<file path="src/rtl/vga_text_pkg.sv">
// Shared definitions for the text-mode video path: control codes, writer
// states and default screen geometry.
package vga_text_pkg;

  localparam int          DEF_COLS  = 80;
  localparam int          DEF_ROWS  = 25;
  localparam logic [7:0]  DEF_BLANK = 8'h20;

  localparam logic [7:0]  CC_CR = 8'h0D;
  localparam logic [7:0]  CC_LF = 8'h0A;
  localparam logic [7:0]  CC_BS = 8'h08;
  localparam logic [7:0]  CC_FF = 8'h0C;

  typedef enum logic [1:0] {
    CLR_ALL,
    IDLE,
    CLR_ROW
  } state_t;

endpackage

</file>
<file path="src/rtl/vga_console_writer.sv">
// Terminal-style byte-stream writer feeding the vga_text video RAM write port,
// including clear-screen and clear-row fills.
module vga_console_writer
  import vga_text_pkg::*;
#(
  parameter int         COLS  = DEF_COLS,
  parameter int         ROWS  = DEF_ROWS,
  parameter logic [7:0] BLANK = DEF_BLANK
) (
  input  logic        vclk,
  input  logic        rst_n,
  input  logic [7:0]  char_in,
  input  logic        char_valid,
  output logic        char_ready,
  output logic [11:0] vram_addr,
  output logic [7:0]  vram_data,
  output logic        vram_we,
  output logic [6:0]  cur_col,
  output logic [4:0]  cur_row
);

  localparam logic [11:0] COLS12   = 12'(COLS);
  localparam logic [11:0] TOTAL12  = 12'(COLS * ROWS);
  localparam logic [6:0]  LAST_COL = 7'(COLS - 1);
  localparam logic [4:0]  LAST_ROW = 5'(ROWS - 1);

  state_t      state;
  logic [11:0] fill_cnt;
  logic [11:0] row_base;
  logic [6:0]  col;
  logic [4:0]  row;

  logic [4:0]  next_row;
  logic [11:0] next_base;
  logic [11:0] cur_addr;

  // Row advance wraps to the top of the screen; the base tracks row*COLS
  // by accumulation so no multiplier is needed.
  assign next_row  = (row == LAST_ROW) ? 5'd0  : row + 5'd1;
  assign next_base = (row == LAST_ROW) ? 12'd0 : row_base + COLS12;
  assign cur_addr  = row_base + {5'd0, col};

  assign char_ready = (state == IDLE);
  assign cur_col    = col;
  assign cur_row    = row;

  always_ff @(posedge vclk or negedge rst_n) begin
    if (!rst_n) begin
      state     <= CLR_ALL;
      fill_cnt  <= '0;
      row_base  <= '0;
      col       <= '0;
      row       <= '0;
      vram_we   <= 1'b0;
      vram_addr <= '0;
      vram_data <= BLANK;
    end else begin
      // NOTE: the default-low strobe is overridden below by a later
      // non-blocking assignment in the same edge, giving single-cycle pulses.
      vram_we <= 1'b0;
      case (state)
        CLR_ALL: begin
          if (fill_cnt == TOTAL12) begin
            state    <= IDLE;
            col      <= '0;
            row      <= '0;
            row_base <= '0;
          end else begin
            vram_we   <= 1'b1;
            vram_addr <= fill_cnt;
            vram_data <= BLANK;
            fill_cnt  <= fill_cnt + 12'd1;
          end
        end

        CLR_ROW: begin
          if (fill_cnt == COLS12) begin
            state <= IDLE;
          end else begin
            vram_we   <= 1'b1;
            vram_addr <= row_base + fill_cnt;
            vram_data <= BLANK;
            fill_cnt  <= fill_cnt + 12'd1;
          end
        end

        IDLE: begin
          if (char_valid) begin
            case (char_in)
              CC_CR: col <= '0;

              // LF has no character write, so the first blank is issued now.
              CC_LF: begin
                row       <= next_row;
                row_base  <= next_base;
                state     <= CLR_ROW;
                vram_we   <= 1'b1;
                vram_addr <= next_base;
                vram_data <= BLANK;
                fill_cnt  <= 12'd1;
              end

              CC_BS: begin
                if (col != 7'd0) begin
                  col       <= col - 7'd1;
                  vram_we   <= 1'b1;
                  vram_addr <= cur_addr - 12'd1;
                  vram_data <= BLANK;
                end
              end

              CC_FF: begin
                state    <= CLR_ALL;
                fill_cnt <= '0;
              end

              default: begin
                vram_we   <= 1'b1;
                vram_addr <= cur_addr;
                vram_data <= char_in;
                if (col == LAST_COL) begin
                  col      <= '0;
                  row      <= next_row;
                  row_base <= next_base;
                  state    <= CLR_ROW;
                  fill_cnt <= '0;
                end else begin
                  col <= col + 7'd1;
                end
              end
            endcase
          end
        end

        default: begin
          state    <= CLR_ALL;
          fill_cnt <= '0;
        end
      endcase
    end
  end

endmodule
</file>
<file path="config.mk">
export PLATFORM = asap7
export DESIGN_NAME = vga_console_writer
export DESIGN_NICKNAME = d
export VERILOG_FILES = /design/src/rtl/vga_text_pkg.sv /design/src/rtl/vga_console_writer.sv
export SDC_FILE = /design/constraint.sdc
export NUM_CORES = 1
export LEC_CHECK = 0
export BUFFER_PORTS_ARGS = -buffer_cell BUFx2_ASAP7_75t_R
export CAP_MARGIN = 20
export CORE_AREA = 1.2 1.2 10.6 15.5
export CORNER = BC
export DETAILED_ROUTE_END_ITERATION = 12
export DIE_AREA = 0 0 11.8 16.7
export GPL_ROUTABILITY_DRIVEN = 0
export PLACE_DENSITY = 0.8
export SLEW_MARGIN = 20
export SYNTH_ARGS = -nofsm -noshare
export SYNTH_HDL_FRONTEND = slang
export SYNTH_SLANG_ARGS = --single-unit
</file>
<file path="constraint.sdc">
# times in ps, capacitances in fF
create_clock -name vclk -period 340 [get_ports vclk]
set_clock_uncertainty 5 [all_clocks]
set_input_delay 68 -clock vclk [delete_from_list [all_inputs] [get_ports vclk]]
set_output_delay 68 -clock vclk [all_outputs]
set_load 1 [all_outputs]
</file>
==> results of run 1 <==
worst reg2reg max path: cells and delay by family (launching register included):
| family | cells | stage delay, ps |
|---|---|---|
| buf+inv | 2 | 29 |
| simple gates | 4 | 87 |
| fa+ha+maj | 5 | 114 |
| compound gates | 2 | 41 |
| flops | 1 | 48 |
kinds of logic (layout without fill, tap and decap cells):
family	Yosys count	after routing	share of synthesized area, %
DFF	59	59	28.8
buffers and inverters	114	168	8.19
xor gates and xnor gates	49	49	10.1
AOI/OAI and AO/OA	184	184	26.5
adders and majority gates	9	9	1.80
and+or+nand+nor	204	204	24.5
other	1	59	0.0563
state kept, by name, indices dropped and copies added (netlist names):
register   cells
fill_cnt      12
vram_we        1
cur_row        5
state          2
vram_data      8
vram_addr     12
cur_col        7
row_base      12
final cells by class:
| class | instances | area share, % |
|---|---|---|
| Multi-Input combinational cell | 446 | 55.0 |
| Sequential cell | 59 | 25.2 |
| Timing Repair Buffer | 85 | 7.65 |
| Tap cell | 104 | 3.41 |
| Inverter | 67 | 3.31 |
| Tie cell | 59 | 2.90 |
| Clock buffer | 15 | 2.48 |
| Clock inverter | 1 | 0.0984 |
final timing paths:
path	start	end	slack, ps	cells after the start
worst max-delay path	row_base[1]	vram_addr[11]	13	13
max in group asynchronous	rst_n	row_base[3]	230	2
worst max register to register	row_base[1]	vram_addr[11]	13	13
min in group vclk	vram_addr[6]	vram_addr[6]	34	1
worst min register to register	vram_addr[6]	vram_addr[6]	34	1
worst min-delay path	rst_n	vram_addr[10]	30	1
cell usage after synthesis (all sizes together), types with 2 or more instances:
cell        n
BUF        47
OA211      20
XNOR2      35
AO21       63
MAJ         6
OR3        31
AND4       13
AO33        2
OA222       3
AO221       3
AOI22       4
AO32        8
AND3       33
OA221       2
NAND3       3
OA21       29
NAND2      28
DFFASRHQN  59
FA          3
OR4         9
OR2        16
AND2       37
OAI21      18
OAI22       3
AOI21      10
INV        67
XOR2       14
OA22        8
AND5        4
OR5         6
AO22        7
NOR3        3
NOR2       21
metrics by stage:
stage | setup WS, ps | hold slack, ps | total power [W] | instances
after global routing | 2.64 | 34.5 | 0.000480 | 836
final | 13.0 | 30.0 | 0.000468 | 836
after detailed placement | 9.27 | 33.8 | 0.000201 | 818
after CTS | 6.40 | 34.1 | 0.000469 | 834
after global placement | 13.1 | 33.5 | 0.000201 | 818
after floorplan | 5.74 | 32.2 | 0.000191 | 678
report_power, final:
| group | switching (W) | total, W | internal, W |
|---|---|---|---|
| registers | 0 | 0.000175 | 0.000175 |
| clock network | 0.000102 | 0.000271 | 0.000169 |
| logic | 0.0000171 | 0.0000220 | 0.00000490 |
layer usage:
layer  GRT usage [%]  vias up  routed length [um]
M7                 0        -                   0
M6                 0        0                   0
M5              2.58        0                  39
M4              2.56       44                 180
M3              25.0      449                 981
M2              22.7     3429                 563
M1                 -     2321                   -
timing repair:
action                                  in CTS  in global routing
endpoints found under the setup margin       0                  1
setup buffers                                0                  2
gates resized for setup                      0                  1
==> summary.md, run 1 <==
| Metric | Value |
|---|---|
| Global-route wire length before repair | `2810 um` |
| FILL cells | `723` |
| Max Slew Vio Count | `0` |
| Hold/Removal Path Class | `input port to asynchronous set/reset pin` |
| Clock buffer depth | `2` |
| Clock Latency Late Sink | `48 ps` |
| CORE AREA | `131 um2` |
| Leading cell type in the layout, fill and taps excluded | `INVx1` |
| Row count | `52` |
| Synth Warn # | `1` |
| Sink Count | `59` |
| Initial DRC count | `194` |
| Critical Path Start Type | `flop` |
| DRC viols | `0` |
| Max-cap violations | `0` |
| Port bufs | `44` |
| Initial Util | `59.2%` |
| Synth area leader | `DFFASRHQNx1` |
| Distinct cells, synth | `40` |
| Multi-input logic area | `48.9 um2` |
| Yosys reg bits | `59` |
| H-tree levels | `3` |
| DRT antenna net count | `0` |
| Rel. slew slack | `60.0%` |
| CP endpoint kind | `flop` |
| Slew @ Worst Pin | `128 ps` |
| Top FF cell, synth | `DFFASRHQNx1` |
| GR Overflow Total | `0` |
| Layout area overhead | `14.5%` |
| Worst Path Buf+Inv | `2` |
| Num CTS Buffers | `9` |
| Share of the synthesized area in the top cell type | `28.8%` |
| Total length of routed wires | `1760 um` |
| Critical Path AT | `366 ps` |
| Pin count of the biggest net entering global routing | `37` |
| N_diodes | `0` |
| WL/cell | `2.11 um` |
| Fin nets | `741` |
| Final Hold Vio Count | `0` |
| DP Area | `86.4 um2` |
| Power Density | `5270 mW/mm2` |
| Peak Freq | `3.06 GHz` |
| WS Path Type | `flop to flop` |
| Hold Buf Count CTS | `0` |
| CP max FO | `3` |
| Ports | `45` |
| Async SR Flop Fraction | `100%` |
| Register area | `22.4 um2` |
| Worst-path cell chain | `INVx2, FAx1, INVx1, FAx1, MAJx2, OA221x2, OR2x2, MAJx2, MAJx2, AND4x1, OR4x1, OR4x1, OA31x2` |
| Lkg Pwr | `61.1 nW` |
| Worst path top cell family by delay | `adder cells` |
| CTS tree | `built` |
| Setup TNS | `0 ps` |
| Peak supply drop | `2530 uV` |
| Most frequent CP cell | `MAJx2` |
| Critical Path Slowest Stage Cell | `DFFASRHQNx1` |
| Post-DP HPWL | `1360 um` |
| Final worst-path cycle share | `96.2%` |
| Drt pass-1 iters | `4` |
| Full die area | `197 um2` |
| Clock-pin slew on the worst setup and hold paths | `16 ps` |
| Synth Cell Area | `77.6 um2` |
| Status | `complete, no violations` |
| Post-route cell area | `88.9 um2` |
| Share of cells above drive strength 1 | `37.7%` |
| Unrepaired setup endpoints after global routing | `false` |
| CTS Root Buffer Type | `BUFx4` |
| Via/cell ratio | `7.47` |
| Largest cells by area after synthesis | `DFFASRHQNx1, AO21x1, XNOR2x2` |
| Final min period | `327 ps` |
| Post-layout util | `67.8%` |
| Seq/Total Area, Yosys | `28.8%` |
| Mapped Cells | `620` |
| Total track usage | `11.0%` |
| DIE HEIGHT | `16.7 um` |
| Final setup fails | `0` |
| Routed vias | `6243` |
| Average cell area after synthesis | `0.125 um2` |
| Vias in the first global route | `5763` |
| Die X-Extent | `11.8 um` |
| Commonest cells after routing, fill and taps aside | `INVx1, AO21x1, DFFASRHQNx1, TIEHIx1, BUFx2` |
| Largest stage delay, worst path | `48 ps` |
| CP Data Required Time | `379 ps` |
(Power assumes the default switching activity.)
==> run 2, diff against run 1 <==
- PLACE_DENSITY: 0.8 -> 0.89
==> summary.md, run 2 (synthesis results as in run 1) <==
| Metric | Value |
|---|---|
| Final setup fails | `0 (unchanged)` |
| Power Density | `4610 mW/mm2 (-13%)` |
| CORE AREA | `131 um2 (unchanged)` |
| Postcts setup bufs | `0 (unchanged)` |
| FILL cells | `656 (-9.3%)` |
| Placed cell count | `821 (+0.37%)` |
| DP Area | `86.6 um2 (+0.30%)` |
| Lkg Pwr | `60.7 nW (-0.58%)` |
| Vias in the first global route | `5864 (+1.8%)` |
| Register area | `22.4 um2 (unchanged)` |
| Via/cell ratio | `7.66 (+2.6%)` |
| CP Data Required Time | `369 ps (-10 ps)` |
| Row count | `52 (unchanged)` |
| Global-route wire length before repair | `2840 um (+0.89%)` |
| Setup TNS | `0 ps (unchanged)` |
| Full die area | `197 um2 (unchanged)` |
| Routed vias | `6415 (+2.8%)` |
| H-tree levels | `3 (unchanged)` |
| Multi-input logic area | `48.9 um2 (unchanged)` |
| Post-layout util | `67.5% (-0.21 points)` |
| Unrepaired setup endpoints after global routing | `false` |
| CP max FO | `7 (+4)` |
| Initial Util | `59.2% (unchanged)` |
| Final worst-path cycle share | `97.6% (+1.4 points)` |
| Num CTS Buffers | `9 (unchanged)` |
| DRC viols | `0 (unchanged)` |
| Clock Latency Late Sink | `48 ps (about the same)` |
| Hold/Removal Path Class | `flop to flop` |
| Layout area overhead | `14.1%` |
| Rel. slew slack | `58.9% (-1.1 points)` |
| Overall power after layout | `0.000408 W (-13%)` |
| WL/cell | `2.13 um (+0.96%)` |
| Leading cell type in the layout, fill and taps excluded | `INVx1` |
| Length of routed M3 wiring | `1020 um (+3.6%)` |
| Peak Freq | `3.01 GHz (-1.4%)` |
| Peak supply drop | `2210 uV (-13%)` |
| Port bufs | `44 (unchanged)` |
| Clock buffer depth | `2 (unchanged)` |
| Max-cap violations | `0 (unchanged)` |
| Final Hold Vio Count | `0 (unchanged)` |
| Critical Path AT | `361 ps (-5 ps)` |
| CTS Root Buffer Type | `BUFx4` |
| CP endpoint kind | `flop` |
| DIE HEIGHT | `16.7 um (unchanged)` |
| Die X-Extent | `11.8 um (unchanged)` |
| Initial DRC count | `207 (+6.7%)` |
| Final min period | `332 ps (+4.81 ps)` |
| Max Slew Vio Count | `0 (unchanged)` |
| Commonest cells after routing, fill and taps aside | `INVx1, AO21x1, DFFASRHQNx1, TIEHIx1, BUFx2` |
| N_diodes | `0 (unchanged)` |
| M4 Routed Length | `199 um (+11%)` |
| DRT antenna net count | `0 (unchanged)` |
| Fin nets | `742 (+0.13%)` |
| GR Overflow Total | `0 (unchanged)` |
| Post-route cell area | `88.6 um2 (-0.31%)` |
| Total length of routed wires | `1780 um (+1.1%)` |
| Sink Count | `59 (unchanged)` |
| Clock-pin slew on the worst setup and hold paths | `18 ps (about the same)` |
| Slew @ Worst Pin | `132 ps (+3.41 ps)` |
| Hold Buf Count CTS | `0 (unchanged)` |
| Total track usage | `11.0% (+0.017 points)` |
| Drt pass-1 iters | `4 (unchanged)` |
| Post-DP HPWL | `1380 um (+1.4%)` |
| CTS tree | `built` |
| Biggest regs | `fill_cnt: 12 flops, row_base: 12 flops, vram_addr: 12 flops` |
| Pin count of the biggest net entering global routing | `41 (+11%)` |
| Ports | `45 (unchanged)` |
| Critical Path Start Type | `flop` |
| Share of cells above drive strength 1 | `37.8% (+0.085 points)` |
| Status | `complete, no violations` |
| WL M2 | `507 um (-9.9%)` |
| WS Path Type | `flop to flop` |
| Final std cells w/o fill | `837 (+0.12%)` |
## run 2: changes by cell type in the layout (fill, tap and decap cells not counted)
| cell | delta |
|---|---|
| BUFx12 | -3 |
| BUFx3 | +1 |
| BUFx8 | -2 |
| CKINVDCx5p33 | +1 |
| INVx3 | +1 |
| INVx4 | +1 |
| INVx5 | +2 |
## run 2: final timing paths
kind                            endpoint          start  slack, ps  depth (start not counted)
setup reg to reg           vram_addr[11]     cur_col[1]          8                         10
setup / recovery           vram_addr[11]     cur_col[1]          8                         10
hold / removal             vram_addr[10]  vram_addr[10]         33                          1
max in group asynchronous    fill_cnt[1]          rst_n        216                          2
hold reg to reg            vram_addr[10]  vram_addr[10]         33                          1
min in group asynchronous   vram_addr[9]          rst_n         37                          1
## run 2: critical path: stages, from the launching register on
cell	delay [ps]
DFFASRHQNx1	59
INVx1	24
FAx1	56
AND2x2	30
NAND2x1	16
NOR3x1	19
AND3x1	27
AND4x1	22
OR3x1	23
AOI21x1	10
OA31x2	23
## run 2: what timing repair did
action	CTS	global route
gates resized for setup	0	1
endpoints found under the setup margin	0	1
hold endpoints to repair	0	0
## run 2: through the flow
stage / setup slack (ps) / hold slack [ps]
2_1_floorplan: 5.74 / 32.2
3_3_place_gp: 16.2 / 33.3
3_5_place_dp: 14.3 / 33.6
4_1_cts: 8.26 / 33.7
5_1_grt: 4.11 / 33.2
6_report: 8.23 / 33.3
## run 2: layout make-up
class / count / area share (%)
timing repair buffer: 86 / 7.77
clock buffer: 10 / 1.30
inverter: 67 / 3.32
tap: 104 / 3.42
sequential: 59 / 25.2
tie: 59 / 2.91
multi-input combinational: 446 / 55.2
clock inverter: 6 / 0.872
## run 2: power breakdown
group / internal (W) / leakage [nW] / switching (W)
clock network: 0.0000953 / 1.35 / 0.000117
registers: 0.000175 / 6.67 / 0
logic: 0.00000490 / 52.7 / 0.0000170
total: 0.000275 / 60.7 / 0.000134
## run 2: per-layer routing
layer / share of wire, % / vias up / global-route usage [%]
M7: 0 / - / 0
M2: 28 / 3456 / 21.4
M1: - / 2323 / -
M5: 3.4 / 0 / 3.13
M4: 11 / 69 / 2.34
M6: 0 / 0 / 0
M3: 57 / 567 / 25.8
==> run 3, diff against run 2 <==
- BUFFER_PORTS_ARGS: -buffer_cell BUFx2_ASAP7_75t_R -> -buffer_cell BUFx4_ASAP7_75t_R
- PLACE_DENSITY: 0.89 -> 0.88
==> summary.md, run 3 (synthesis results as in run 1) <==
| Metric | Value |
|---|---|
| Status | `complete, no violations` |
| Initial Util | `59.2% (unchanged)` |
| Clock Latency Late Sink | `48 ps (about the same)` |
| Pre-CTS setup slack | `10.4 ps (-3.85 ps)` |
| Worst Path Buf+Inv | `1 (unchanged)` |
| Register share of total power | `41.3% (-1.4 points)` |
| Postcts setup bufs | `0 (unchanged)` |
| Initial DRC count | `186 (-10%)` |
| Length of routed M3 wiring | `991 um (-2.5%)` |
| Unrepaired setup endpoints after global routing | `false` |
| Total length of routed wires | `1770 um (-0.79%)` |
| Pin count of the biggest net entering global routing | `60 (+46%)` |
| CP endpoint kind | `flop` |
| Port bufs | `44 (unchanged)` |
| Critical Path Slowest Stage Cell | `FAx1` |
| Critical Path AT | `360 ps (about the same)` |
| Critical Path Start Type | `flop` |
| Total track usage | `10.8% (-0.20 points)` |
| Internal power | `0.000294 W (+7.1%)` |
| Ports | `45 (unchanged)` |
| Final min period | `331 ps (-0.618 ps)` |
| Power Density | `4720 mW/mm2 (+2.5%)` |
| N_diodes | `0 (unchanged)` |
| Row count | `52 (unchanged)` |
| Num CTS Buffers | `9 (unchanged)` |
| Full die area | `197 um2 (unchanged)` |
| Hold_ws | `32.2 ps (-1.15 ps)` |
| Share of cells above drive strength 1 | `37.5% (-0.26 points)` |
| Clock-pin slew on the worst setup and hold paths | `18 ps (about the same)` |
| Fin nets | `739 (-0.40%)` |
| Peak Freq | `3.02 GHz (+0.19%)` |
| Sink Count | `59 (unchanged)` |
| Max-cap violations | `0 (unchanged)` |
| Peak supply drop | `2200 uV (-0.28%)` |
| DRT antenna net count | `0 (unchanged)` |
| Setup TNS | `0 ps (unchanged)` |
| M4 Routed Length | `190 um (-4.5%)` |
| Final worst-path cycle share | `97.4% (-0.18 points)` |
| Worst path top cell family by delay | `simple AND/OR/NAND/NOR gates` |
| Post-DP HPWL | `1360 um (-1.9%)` |
| Final Hold Vio Count | `0 (unchanged)` |
| Logic gate share of total power | `5.4% (about the same)` |
| Leading cell type in the layout, fill and taps excluded | `INVx1` |
| Lkg Pwr | `63.0 nW (+3.8%)` |
| CP Data Required Time | `368 ps (about the same)` |
| Slew @ Worst Pin | `116 ps (-15.5 ps)` |
| GR Overflow Total | `0 (unchanged)` |
| Global-route wire length before repair | `2780 um (-1.9%)` |
| Largest stage delay, worst path | `56 ps (-3 ps)` |
| Final setup fails | `0 (unchanged)` |
| Routed vias | `6398 (-0.27%)` |
| Commonest cells after routing, fill and taps aside | `INVx1, AO21x1, DFFASRHQNx1, TIEHIx1, BUFx4` |
| CP max FO | `6 (-1)` |
| H-tree levels | `3 (unchanged)` |
| Via/cell ratio | `7.67 (about the same)` |
| Overall power after layout | `0.000423 W (+3.6%)` |
| Post-layout util | `68.3% (+0.74 points)` |
| Vias in the first global route | `5699 (-2.8%)` |
| Clock buffer depth | `2 (unchanged)` |
| Rel. slew slack | `63.7% (+4.8 points)` |
| Layout area overhead | `15.4%` |
| Worst-path cell chain | `BUFx3, NOR2x1, FAx1, AND2x2, NAND2x1, NOR3x1, AND3x1, AND4x1, OR3x1, AOI21x1, OA31x2` |
| WL/cell | `2.12 um (-0.43%)` |
| Switch share | `30.4% (-2.3 points)` |
| P_sw | `0.000129 W (-3.7%)` |
| CTS Root Buffer Type | `BUFx4` |
| WL M2 | `526 um (+3.7%)` |
| Worst Setup Slack, final | `8.84 ps (+0.618 ps)` |
| CORE AREA | `131 um2 (unchanged)` |
| Biggest regs | `fill_cnt: 12 flops, row_base: 12 flops, vram_addr: 12 flops` |
| Clock Power Share | `53.4% (+1.5 points)` |
| WS Path Type | `flop to flop` |
| DIE HEIGHT | `16.7 um (unchanged)` |
| Highest routed layer | `M5` |
| Max Slew Vio Count | `0 (unchanged)` |
| Die X-Extent | `11.8 um (unchanged)` |
| Drt pass-1 iters | `4 (unchanged)` |
| CTS tree | `built` |
| Hold/Removal Path Class | `input port to asynchronous set/reset pin` |
| DRC viols | `0 (unchanged)` |
-- run 3: changes by cell type in the layout (fill, tap and decap cells not counted), sizes merged --
cell     before  now
CKINVDC       1    0
INV          72   71
BUF          96   95
-- run 3: metrics by stage --
stage               instance area, um2  cells
floorplan                         80.2    678
global placement                  87.7    818
detailed placement                87.7    818
CTS                               89.6    834
global route                      89.6    834
finish                            89.6    834
-- run 3: path summary, 6_finish.rpt --
kind | slack, ps | start | end | cells after the start
max reg2reg | 9 | row_base[0] | vram_addr[11] | 11
min reg2reg | 33 | vram_addr[6] | vram_addr[6] | 1
max | 9 | row_base[0] | vram_addr[11] | 11
min | 32 | rst_n | vram_addr[11] | 1
min in group vclk | 33 | vram_addr[6] | vram_addr[6] | 1
max in group asynchronous | 245 | rst_n | vram_data[5] | 1
-- run 3: what timing repair did --
item / CTS / global route
setup endpoints to repair: 0 / 1
hold buffers: 0 / 0
hold endpoints to repair: 0 / 0
resized for setup: 0 / 1
-- run 3: per-layer routing --
| metal | GRT usage (%) | up-vias |
|---|---|---|
| M1 | - | 2317 |
| M2 | 21.5 | 3505 |
| M3 | 25.0 | 508 |
| M4 | 2.11 | 68 |
| M5 | 3.21 | 0 |
| M6 | 0 | 0 |
| M7 | 0 | - |
-- run 3: cell type report --
class                           instances  area, um2
Clock buffer                           12       1.46
Fill cell                             681       41.6
Sequential cell                        59       22.4
Inverter                               67       2.95
Tap cell                              104       3.03
Timing Repair Buffer                   83       7.96
Multi-Input combinational cell        446       48.9
Tie cell                               59       2.58
Clock inverter                          4      0.365
-- run 3: power groups by stage --
stage | sequential [W] | combinational, W | clock (W)
3_5_place_dp | 0.000180 | 0.0000224 | 0
3_3_place_gp | 0.000180 | 0.0000221 | 0
2_1_floorplan | 0.000180 | 0.0000118 | 0
5_1_grt | 0.000175 | 0.0000243 | 0.000233
4_1_cts | 0.000175 | 0.0000224 | 0.000226
6_report | 0.000175 | 0.0000227 | 0.000226
